==> src/rtl/gate_test_pkg.sv <==
// Shared constants for the gate self-test sequencer: golden-function encodings
// and the sequencer FSM state type.
package gate_test_pkg;

  localparam int unsigned OP_AND  = 0;
  localparam int unsigned OP_OR   = 1;
  localparam int unsigned OP_XOR  = 2;
  localparam int unsigned OP_NAND = 3;
  localparam int unsigned OP_NOR  = 4;
  localparam int unsigned OP_XNOR = 5;

  typedef enum logic [1:0] {
    IDLE,
    APPLY,
    CHECK,
    DONE
  } state_e;

endpackage

==> src/rtl/gate_test_sequencer_if.sv <==
// Control/result bundle between the self-test sequencer and its surroundings,
// including the stimulus/response pair of the gate under test.
interface gate_test_sequencer_if #(
  parameter int unsigned N_IN = 2
);

  logic              start;
  logic [N_IN-1:0]   dut_in;
  logic              dut_out;
  logic              busy;
  logic              done;
  logic              pass;
  logic [N_IN:0]     fail_count;
  logic [N_IN-1:0]   first_fail_vec;

  // Sequencer side
  modport master (
    input  start,
    input  dut_out,
    output dut_in,
    output busy,
    output done,
    output pass,
    output fail_count,
    output first_fail_vec
  );

  // Environment side: issues start, hosts the gate, reads results
  modport slave (
    output start,
    output dut_out,
    input  dut_in,
    input  busy,
    input  done,
    input  pass,
    input  fail_count,
    input  first_fail_vec
  );

endinterface

==> src/rtl/gate_golden_model.sv <==
// Combinational reference for the gate under test: a reduction over all input
// bits. With a single input the reductions collapse to the bit or its inverse.
module gate_golden_model
  import gate_test_pkg::*;
#(
  parameter int unsigned N_IN    = 2,
  parameter int unsigned GATE_OP = OP_AND
) (
  input  logic [N_IN-1:0] i_vec,
  output logic            o_expected
);

  // Select the reduction matching the configured gate
  always_comb begin
    o_expected = 1'b0;
    case (GATE_OP)
      OP_AND:  o_expected = &i_vec;
      OP_OR:   o_expected = |i_vec;
      OP_XOR:  o_expected = ^i_vec;
      OP_NAND: o_expected = ~&i_vec;
      OP_NOR:  o_expected = ~|i_vec;
      OP_XNOR: o_expected = ~^i_vec;
      default: o_expected = 1'b0;
    endcase
  end

endmodule

==> src/rtl/gate_test_sequencer.sv <==
// Exhaustive self-test of a small combinational gate: steps through all 2^N_IN
// input vectors, holds each SETTLE cycles, checks the response against the
// golden model and reports mismatch count, first failing vector and pass.
module gate_test_sequencer
  import gate_test_pkg::*;
#(
  parameter int unsigned N_IN    = 2,
  parameter int unsigned GATE_OP = OP_AND,
  parameter int unsigned SETTLE  = 1
) (
  input  logic                  i_clk,
  input  logic                  i_rst,
  gate_test_sequencer_if.master io_bus
);

  localparam int unsigned     SW          = (SETTLE > 1) ? $clog2(SETTLE) : 1;
  localparam logic [SW-1:0]   SETTLE_LAST = SW'(SETTLE - 1);
  // Vector counter carries an extra bit so the last-vector test never relies on wrap
  localparam logic [N_IN:0]   LAST_VEC    = {1'b0, {N_IN{1'b1}}};

  state_e            r_state,          w_state;
  logic [N_IN:0]     r_vec,            w_vec;
  logic [SW-1:0]     r_settle,         w_settle;
  logic [N_IN-1:0]   r_dut_in,         w_dut_in;
  logic              r_busy,           w_busy;
  logic              r_done,           w_done;
  logic              r_pass,           w_pass;
  logic [N_IN:0]     r_fail_count,     w_fail_count;
  logic [N_IN-1:0]   r_first_fail_vec, w_first_fail_vec;
  logic              w_expected;

  gate_golden_model #(
    .N_IN    (N_IN),
    .GATE_OP (GATE_OP)
  ) u_golden (
    .i_vec      (r_vec[N_IN-1:0]),
    .o_expected (w_expected)
  );

  // Next-state and next-output logic for the sequencing FSM
  always_comb begin
    w_state          = r_state;
    w_vec            = r_vec;
    w_settle         = r_settle;
    w_dut_in         = r_dut_in;
    w_busy           = r_busy;
    w_done           = 1'b0;
    w_pass           = r_pass;
    w_fail_count     = r_fail_count;
    w_first_fail_vec = r_first_fail_vec;
    unique case (r_state)
      IDLE: begin
        if (io_bus.start) begin
          w_state          = APPLY;
          w_vec            = '0;
          w_settle         = '0;
          w_dut_in         = '0;
          w_fail_count     = '0;
          w_first_fail_vec = '0;
          w_pass           = 1'b0;
          w_busy           = 1'b1;
        end
      end
      APPLY: begin
        if (r_settle == SETTLE_LAST) begin
          w_settle = '0;
          w_state  = CHECK;
        end else begin
          w_settle = r_settle + SW'(1);
        end
      end
      CHECK: begin
        if (io_bus.dut_out != w_expected) begin
          w_fail_count = r_fail_count + (N_IN + 1)'(1);
          if (r_fail_count == '0) begin
            w_first_fail_vec = r_vec[N_IN-1:0];
          end
        end
        if (r_vec == LAST_VEC) begin
          w_state = DONE;
        end else begin
          w_vec    = r_vec + (N_IN + 1)'(1);
          w_dut_in = r_vec[N_IN-1:0] + N_IN'(1);
          w_state  = APPLY;
        end
      end
      DONE: begin
        // Final CHECK has already been folded into r_fail_count
        w_done  = 1'b1;
        w_busy  = 1'b0;
        w_pass  = (r_fail_count == '0);
        w_state = IDLE;
      end
    endcase
  end

  // State and result registers with synchronous reset
  always_ff @(posedge i_clk) begin
    if (i_rst) begin
      r_state          <= IDLE;
      r_vec            <= '0;
      r_settle         <= '0;
      r_dut_in         <= '0;
      r_busy           <= 1'b0;
      r_done           <= 1'b0;
      r_pass           <= 1'b0;
      r_fail_count     <= '0;
      r_first_fail_vec <= '0;
    end else begin
      r_state          <= w_state;
      r_vec            <= w_vec;
      r_settle         <= w_settle;
      r_dut_in         <= w_dut_in;
      r_busy           <= w_busy;
      r_done           <= w_done;
      r_pass           <= w_pass;
      r_fail_count     <= w_fail_count;
      r_first_fail_vec <= w_first_fail_vec;
    end
  end

  assign io_bus.dut_in         = r_dut_in;
  assign io_bus.busy           = r_busy;
  assign io_bus.done           = r_done;
  assign io_bus.pass           = r_pass;
  assign io_bus.fail_count     = r_fail_count;
  assign io_bus.first_fail_vec = r_first_fail_vec;

endmodule

==> src/flat_wrapper.sv <==
// flat-port wrapper written by rule: the top's interface ports become plain ports
module gate_test_sequencer_flat import gate_test_pkg::*;
#(
  parameter int unsigned N_IN    = 2,
  parameter int unsigned GATE_OP = OP_AND,
  parameter int unsigned SETTLE  = 1
)
  (i_clk, i_rst, io_bus_start, io_bus_dut_out, io_bus_dut_in, io_bus_busy, io_bus_done, io_bus_pass, io_bus_fail_count, io_bus_first_fail_vec);
  gate_test_sequencer_if #(.N_IN(N_IN)) io_bus_i ();
  input  logic i_clk;
  input  logic i_rst;
  input wire logic [$bits(io_bus_i.start)-1:0] io_bus_start;
  input wire logic [$bits(io_bus_i.dut_out)-1:0] io_bus_dut_out;
  output wire logic [$bits(io_bus_i.dut_in)-1:0] io_bus_dut_in;
  output wire logic [$bits(io_bus_i.busy)-1:0] io_bus_busy;
  output wire logic [$bits(io_bus_i.done)-1:0] io_bus_done;
  output wire logic [$bits(io_bus_i.pass)-1:0] io_bus_pass;
  output wire logic [$bits(io_bus_i.fail_count)-1:0] io_bus_fail_count;
  output wire logic [$bits(io_bus_i.first_fail_vec)-1:0] io_bus_first_fail_vec;
  assign io_bus_i.start = io_bus_start;
  assign io_bus_i.dut_out = io_bus_dut_out;
  assign io_bus_dut_in = io_bus_i.dut_in;
  assign io_bus_busy = io_bus_i.busy;
  assign io_bus_done = io_bus_i.done;
  assign io_bus_pass = io_bus_i.pass;
  assign io_bus_fail_count = io_bus_i.fail_count;
  assign io_bus_first_fail_vec = io_bus_i.first_fail_vec;
  gate_test_sequencer #(.N_IN(N_IN), .GATE_OP(GATE_OP), .SETTLE(SETTLE)) u_core (.i_clk(i_clk), .i_rst(i_rst), .io_bus(io_bus_i));
endmodule
==> config.mk <==
export PLATFORM = ihp-sg13g2
export DESIGN_NAME = gate_test_sequencer_flat
export DESIGN_NICKNAME = d
export VERILOG_FILES = /design/src/rtl/gate_test_pkg.sv /design/src/rtl/gate_test_sequencer_if.sv /design/src/rtl/gate_golden_model.sv /design/src/rtl/gate_test_sequencer.sv /design/src/flat_wrapper.sv
export SDC_FILE = /design/constraint.sdc
export NUM_CORES = 1
export LEC_CHECK = 0
export ABC_CLOCK_PERIOD_IN_PS = 1000
export BUFFER_PORTS_ARGS = -buffer_cell sg13g2_buf_1
export CORE_AREA = 20 20 83 86
export DETAILED_ROUTE_END_ITERATION = 6
export DIE_AREA = 0 0 103 106
export PLACE_DENSITY = 0.66
export SYNTH_ARGS = -nofsm -noshare
export SYNTH_HDL_FRONTEND = slang
export SYNTH_SLANG_ARGS = --single-unit
==> constraint.sdc <==
create_clock -name i_clk -period 1 [get_ports i_clk]
set_clock_uncertainty 0.15 [all_clocks]
set_input_delay 0.1 -clock i_clk [delete_from_list [all_inputs] [get_ports i_clk]]
set_output_delay 0.1 -clock i_clk [all_outputs]
set_load 0.05 [all_outputs]
==> flow_summary.toml, run 1 <==
[outcome]
status = "finished, violations left"
violations = "setup timing"

[timing]
min_period_over_period = 1.06
final-max-slew-violation-count = 0
setup_viol = 7
worst_pin_slew_ps = 235
rsz0062_at_grt = "yes"
fmax_mhz = 946
finalHoldViolCount = 0
finalSetupTns_ps = -174
fin_ws_ps = -57.5
period_needed_ps = 1060
drv_fanout = 0
max-slew-margin-rel = 0.906

[job]
maxCapViolCount = 0

[global_routing]
grt_max_degree = 9
antenna_found_initial = 0
grt_pass1_vias = 734
grt_pass1_wl_mm = 4.23
grt.overflow.total = 0
grt_usage = 0.0350

[critical_path]
path_class = "register to register"
required_ps = 910
path_max_fanout = 4
crit_path_top_delay_cell = "dfrbpq_2"
end_kind = "register"
slowest_delay_ps = 220
path_cells = "nand2_2 > buf_2 > xor2_1 > a221oi_1 > o21ai_1"
arrival_ps = 970
startpoint_type = "register"

[floorplanning]
nWellTaps = 0
coreArea_um2 = 3770
dieWidth_um = 103
start_util = 0.353
rows = 16
die_y_um = 106
die_area_um2 = 10900
pin_count = 14

[logic_synthesis]
muxShareOfSynthArea = 0
synthCells = 86
synth_comb_area_leader = "compound AO/OA/AOI/OAI gates"
ys_seq_area_frac = 0.478
synth_top_cell_area_share = 0.478
ys_warn_count = 1
syn_area_um2 = 1330
syn-mean-instance-area_um2 = 15.5
synth-simple-area-share = 0.197
synth_compound_area_frac = 0.205
ys_types = 25
synthTopCellsByArea = "dfrbpq_1, a21oi_1, o21ai_1, inv_1, buf_8"
synth_xor_area_frac = 0.0218
synth-seq-cells = 13
yosysTopAreaCell = "dfrbpq_1"

[placed_design]
dp_hpwl_mm = 1.99
globalplace.congestion = 0.467
place_inst = 123
port-buffer-count = 13

[route]
drt_pre_antenna_iters = 4
drc = 0
drt_iter0_drc = 41
ant_nets = 0
wire_per_inst_um = 20.2
vias_per_cell = 5.62
vias = 764
routed_wl_mm = 2.75

[clocking]
cts_tree = "built"
clock-sinks = 13
htree_levels = 1
root_buffer = "buf_2"
insertion_delay_ps = 170
path_clk_slew_ps = 80
clk_path_buf_depth = 2
cts_buffers = 3

[power]
power_density_nw_per_um2 = 578
max-vdd-ir-drop_mv = 3.57
power_leakage_nw = 131

[cells_and_area]
final_common_cell = "buf_1"
diodes = 0
drive_gt1_frac = 0.184
layout.nets = 141
syn_to_final_growth_pct = 29.9
fin_cells = 136
mostFrequentLayoutCells = "buf_1, tiehi, inv_1, buf_2, a21oi_1"

[worst_hold_path]
hold_path.class = "primary input to register"
[worst max-delay path, delay by kind of cell (launching register included)]
family / cells / cell delay, ps
AND/OR/NAND/NOR: 1 / 70
AO/OA/AOI/OAI: 2 / 290
XOR/XNOR: 1 / 120
flip-flops: 1 / 220
buffers and inverters: 1 / 100
[per-stage QoR]
stage	hold WS, ps	area, um2	utilization	setup WS (ps)	total power [W]
after floorplan	8.72	1430	-	-14.1	0.000799
after global placement	136	1580	0.419	-26.6	0.000824
after detailed placement	136	1580	0.419	-51.5	0.000826
after CTS	85.3	1690	0.449	-22.2	0.000996
after global routing	146	1730	0.459	-101	0.00103
final	147	1730	0.459	-57.5	0.00100
[flip-flops by register name (all words and copies together) (netlist names)]
signal                        cells
u_core.r_vec                      2
u_core.io_bus.first_fail_vec      2
u_core.io_bus.dut_in              1
u_core.io_bus.done                1
u_core.io_bus.fail_count          3
u_core.r_state                    2
u_core.io_bus.pass                1
u_core.io_bus.busy                1
[routing by layer]
layer	wire (um)	global-route usage
Metal4	114	0
Metal3	1060	0.0504
Metal2	1580	0.0966
Metal5	0	0
[what timing repair did]
item | CTS | global route
hold endpoints to repair | 1 | 0
hold buffers | 1 | 0
cloned | 0 | 0
resized for setup | 5 | 9
pin swaps | 8 | 6
setup endpoints to repair | 9 | 10
setup buffers | 7 | 1
[worst paths after layout]
kind / from / to / slack (ps) / cells after the start
worst max-delay path: u_core.io_bus.dut_in[0] / u_core.io_bus.fail_count[1] / -60 / 5
worst min-delay path: io_bus_dut_out / u_core.io_bus.fail_count[2] / 150 / 4
worst max register to register: u_core.io_bus.dut_in[0] / u_core.io_bus.fail_count[1] / -60 / 5
worst min register to register: u_core.io_bus.pass / u_core.io_bus.pass / 180 / 2
[cells by family (layout without fill, tap and decap cells)]
group / Yosys count / after routing
buffers and inverters: 15 / 53
AND/OR/NAND/NOR: 28 / 28
other: 1 / 13
flip-flops: 13 / 13
XOR/XNOR: 2 / 2
AO/OA/AOI/OAI: 27 / 27
[cells in the mapped netlist]
cell type,instances
dfrbpq_1,13
a21oi_1,12
inv_1,10
o21ai_1,7
nor3_1,5
nand2_1,4
nor2_1,4
a221oi_1,3
a22oi_1,3
and2_1,3
buf_1,3
nand4_1,3
a21o_1,2
and3_1,2
buf_8,2
nand2_2,1
nand2b_1,1
nand3_1,1
nor2b_1,1
nor2b_2,1
nor4_1,1
or3_1,1
tiehi,1
xnor2_1,1
xor2_1,1
[where the power goes]
part | internal, W | switching, W
combinational | 0.0000387 | 0.0000693
sequential | 0.000713 | 0.00000842
clock | 0.0000635 | 0.000107
total | 0.000815 | 0.000185
[final cells by class]
type / instances / area [um2]
clock inverter: 1 / 5.44
timing repair buffer: 39 / 307
multi-input combinational: 57 / 595
tie: 13 / 94.3
sequential: 13 / 650
clock buffer: 3 / 27.2
fill: 249 / 2040
inverter: 10 / 54.4
(Power assumes the default switching activity.)
==> run 2, diff against run 1 <==
Settings changed: CELL_PAD_IN_SITES_DETAIL_PLACEMENT set to 1, CELL_PAD_IN_SITES_GLOBAL_PLACEMENT set to 1, PLACE_DENSITY 0.66 to 0.79.
==> flow_summary.toml, run 2 (same netlist as run 1, synthesis figures left out) <==
[route]
wire_per_inst_um = 21.5
vias_per_cell = 5.51
drc = 0
vias = 771
drt_iter0_drc = 26
routed_wl_mm = 3.01
drt_pre_antenna_iters = 4
ant_nets = 0

[timing]
worst_pin_slew_ps = 227
period_needed_ps = 1070
setup_viol = 7
fmax_mhz = 938
fin_ws_ps = -66.3
final-max-slew-violation-count = 0
finalHoldViolCount = 0
max-slew-margin-rel = 0.909
drv_fanout = 0
whs_ps = 8.39
rsz0062_at_grt = "yes"
min_period_over_period = 1.07

[power]
power_density_nw_per_um2 = 568
power_leakage_nw = 116
max-vdd-ir-drop_mv = 4.23

[floorplanning]
die_area_um2 = 10900
dieWidth_um = 103
start_util = 0.353
nWellTaps = 0
rows = 16
pin_count = 14
coreArea_um2 = 3770
die_y_um = 106

[global_routing]
metal3_usage = 0.0569
grtUsagemetal4 = 0
antenna_found_initial = 0
grt_max_degree = 8
busiest_layer = "Metal2"
grt_pass1_wl_mm = 4.68
grt_usage = 0.0392
grt.overflow.total = 0
grt_pass1_vias = 790
grt_util_metal2 = 0.108

[cells_and_area]
diodes = 0
syn_to_final_growth_pct = 33.2
fillers = 291
final_common_cell = "buf_1"
drive_gt1_frac = 0.164
design_area_um2 = 1780
largest_register_ffs = 3
fin_cells = 140
layout.nets = 145
mostFrequentLayoutCells = "buf_1, tiehi, inv_1, a21oi_1, buf_2"

[critical_path]
path_cells = "nor2b_2 > buf_2 > buf_1 > nand3_1 > o21ai_1"
crit_buf_inv = 2
required_ps = 900
slowest_delay_ps = 230
path_class = "register to register"
path_delay_family = "simple AND/OR/NAND/NOR gates"
crit_path_top_delay_cell = "dfrbpq_2"
path_max_fanout = 6
startpoint_type = "register"
end_kind = "register"
arrival_ps = 960

[placed_design]
globalplace.congestion = 0.483
place_inst = 127
placed_area_um2 = 1610
dp_hpwl_mm = 2.28
port-buffer-count = 13

[clocking]
clock-sinks = 13
clk_path_buf_depth = 2
cts_tree = "built"
htree_levels = 1
path_clk_slew_ps = 70
cts_buffers = 3
root_buffer = "buf_2"
insertion_delay_ps = 180

[outcome]
status = "finished, violations left"
violations = "setup timing"

[job]
maxCapViolCount = 0

[worst_hold_path]
hold_path.class = "primary input to register"
## run 2: changes by cell type in the layout (fill, tap and decap cells not counted)
cell,delta
buf_1,+3
buf_8,+2
a21oi_1,+1
a21oi_2,-1
buf_2,-1
nor2b_1,+1
nor2b_2,-1
nor3_1,+1
nor3_2,-1
## run 2: tightest hold or removal path, stage by stage
cell and delay, ps:
buf_1 90, a21oi_1 50, o21ai_1 50, a21oi_1 30
## run 2: metal layers
| layer | vias up | routed length, um |
|---|---|---|
| Metal5 | - | 0 |
| Metal4 | 0 | 74 |
| Metal3 | 16 | 1240 |
| Metal2 | 351 | 1690 |
| Metal1 | 404 | - |
## run 2: power by group
| part | internal (W) | switching, W |
|---|---|---|
| clock network | 0.0000634 | 0.000110 |
| logic | 0.0000444 | 0.0000698 |
| registers | 0.000714 | 0.00000840 |
| total | 0.000821 | 0.000188 |
## run 2: cell type report
cell class	instances	area, um2	share of cell area
clock buffers	3	27.2	0.0153
inverters	10	54.4	0.0306
clock inverters	1	5.44	0.00306
repair buffers	43	367	0.206
flip-flops and latches	13	650	0.366
tie cells	13	94.3	0.0531
multi-input cells	57	579	0.326
## run 2: metrics by stage
step / util / total power, W / setup TNS (ps) / setup WS [ps]
final: 0.471 / 0.00101 / -256 / -66.3
after global routing: 0.471 / 0.00105 / -645 / -113
after CTS: 0.460 / 0.00101 / -73.3 / -32.9
after detailed placement: 0.426 / 0.000830 / -334 / -95.2
after global placement: 0.426 / 0.000826 / -3.91 / -3.91
after floorplan: - / 0.000799 / -14.1 / -14.1
## run 2: worst paths after layout
| kind | cells past startpoint | start | slack, ps | end |
|---|---|---|---|---|
| max | 5 | u_core.r_state[1] | -70 | u_core.io_bus.fail_count[1] |
| min | 4 | i_rst | 8 | u_core.io_bus.pass |
| min reg2reg | 2 | u_core.io_bus.pass | 180 | u_core.io_bus.pass |
| max reg2reg | 5 | u_core.r_state[1] | -70 | u_core.io_bus.fail_count[1] |
## run 2: repair_timing
| item | 4_1_cts | 5_1_grt |
|---|---|---|
| hold buffers | 1 | 0 |
| pin swaps | 7 | 6 |
| gates resized for setup | 9 | 5 |
| endpoints found under the setup margin | 10 | 10 |
| hold endpoints to repair | 1 | 0 |
| setup buffers | 4 | 4 |
==> run 3, diff against run 2 <==
Settings changed: RECOVER_POWER set to 100.
==> flow_summary.toml, run 3 (same netlist as run 1, synthesis figures left out) <==
[outcome]
status = "finished, violations left"
violations = "setup timing"

[timing]
drv_fanout = 0
whs_ps = 12.2
final-max-slew-violation-count = 0
max-slew-margin-rel = 0.909
finalHoldViolCount = 0
worst_pin_slew_ps = 227
fmax_mhz = 942
setup_viol = 9
min_period_over_period = 1.06
finalSetupTns_ps = -237
fin_ws_ps = -61.1
period_needed_ps = 1060
rsz0062_at_grt = "yes"

[global_routing]
grt_pass1_vias = 790
grt.overflow.total = 0
grt_max_degree = 8
grt_usage = 0.0392
grt_pass1_wl_mm = 4.68
antenna_found_initial = 0

[clocking]
clk_path_buf_depth = 2
htree_levels = 1
cts_tree = "built"
clock-sinks = 13
path_clk_slew_ps = 70
insertion_delay_ps = 180
root_buffer = "buf_2"
cts_buffers = 3

[route]
drc = 0
wire_per_inst_um = 21.5
ant_nets = 0
drt_pre_antenna_iters = 4
vias_per_cell = 5.46
vias = 765
drt_iter0_drc = 15
routed_wl_mm = 3.01

[power]
power_density_nw_per_um2 = 568
power.share.clock = 0.171
p_int_w = 0.000821
seq_power_share = 0.716
max-vdd-ir-drop_mv = 4.23
power_leakage_nw = 116
switchingPower_w = 0.000188
swShare = 0.186
pwr-share-comb = 0.113
total_power_w = 0.00101

[critical_path]
slowest_delay_ps = 230
required_ps = 900
regToRegSetupSlack_ps = -60
r2r_cells = 5
end_kind = "register"
arrival_ps = 960
startpoint_type = "register"
crit_buf_inv = 2
path_max_fanout = 6
path_delay_family = "simple AND/OR/NAND/NOR gates"
path_cells = "nor2b_2 > buf_2 > buf_1 > nand3_1 > o21ai_1"
reg2reg_to = "u_core.io_bus.fail_count[1]"
path_class = "register to register"
rr_startpoint = "u_core.r_state[1]"
crit_path_top_delay_cell = "dfrbpq_2"

[placed_design]
dp_slack_ps = -95.2
port-buffer-count = 13
place_inst = 127
globalplace.congestion = 0.483
dp_hpwl_mm = 2.28

[floorplanning]
pin_count = 14
coreArea_um2 = 3770
die_area_um2 = 10900
die_y_um = 106
nWellTaps = 0
dieWidth_um = 103
rows = 16
start_util = 0.353

[cells_and_area]
syn_to_final_growth_pct = 33.1
fillers = 292
mostFrequentLayoutCells = "buf_1, tiehi, inv_1, a21oi_1, buf_2"
drive_gt1_frac = 0.157
final_common_cell = "buf_1"
diodes = 0
largest_register_ffs = 3
multiInputGateArea_um2 = 579
area.sequential_um2 = 650
fin_cells = 140
layout.nets = 145

[worst_hold_path]
hold_path_depth = 4
hold_path.class = "primary input to register"
whs_endpoint = "u_core.io_bus.pass"
hp-start = "i_rst"

[job]
maxCapViolCount = 0
run 3: changes by cell type in the layout (fill, tap and decap cells not counted):
| cell | before | now |
|---|---|---|
| buf_2 | 10 | 9 |
| buf_1 | 33 | 34 |
run 3: how the worst max path moves through the flow:
stage                       startpoint                               to  slack [ps]  depth (start not counted)
2_1_floorplan  u_core.io_bus.dut_in[0]      u_core.io_bus.fail_count[2]         -10                          4
3_3_place_gp         u_core.r_state[1]                  u_core.r_vec[1]          -4                          5
3_5_place_dp         u_core.r_state[1]                u_core.r_state[1]        -100                          4
4_1_cts              u_core.r_state[1]  u_core.io_bus.first_fail_vec[0]         -30                          5
5_1_grt              u_core.r_state[1]  u_core.io_bus.first_fail_vec[0]        -110                          5
6_report             u_core.r_state[1]      u_core.io_bus.fail_count[1]         -60                          5
run 3: area by class of cell:
class / count / area share
inverters: 10 / 0.0307
tie cells: 13 / 0.0532
flip-flops and latches: 13 / 0.366
repair buffers: 43 / 0.206
clock buffers: 3 / 0.0153
multi-input cells: 57 / 0.326
clock inverters: 1 / 0.00307
run 3: layer usage:
metal	routed length, um	global-route usage
Metal2	1680	0.108
Metal3	1240	0.0569
Metal4	89	0
Metal5	0	0
run 3: worst register-to-register path: stages, from the launching register on:
cell      delay (ps)
dfrbpq_2         230
nor2b_2          190
buf_2            130
buf_1             80
nand3_1           90
o21ai_1           70
run 3: repair_timing:
action,CTS,global route
setup buffers,4,4
hold buffers,1,0
endpoints found under the setup margin,10,10
hold endpoints to repair,1,0
gates resized for setup,9,5
pin swaps,7,6
run 3: through the flow:
step,util,instance area [um2]
after floorplan,-,1430
final,0.470,1770
after CTS,0.460,1730
after global placement,0.426,1610
after global routing,0.470,1770
after detailed placement,0.426,1610
run 3: power groups by stage:
stage	Sequential (W)	Combinational, W	Clock (W)
floorplan	0.000745	0.0000541	0
global placement	0.000735	0.0000911	0
detailed placement	0.000736	0.0000940	0
CTS	0.000720	0.000107	0.000185
global route	0.000720	0.000125	0.000201
finish	0.000722	0.000114	0.000173
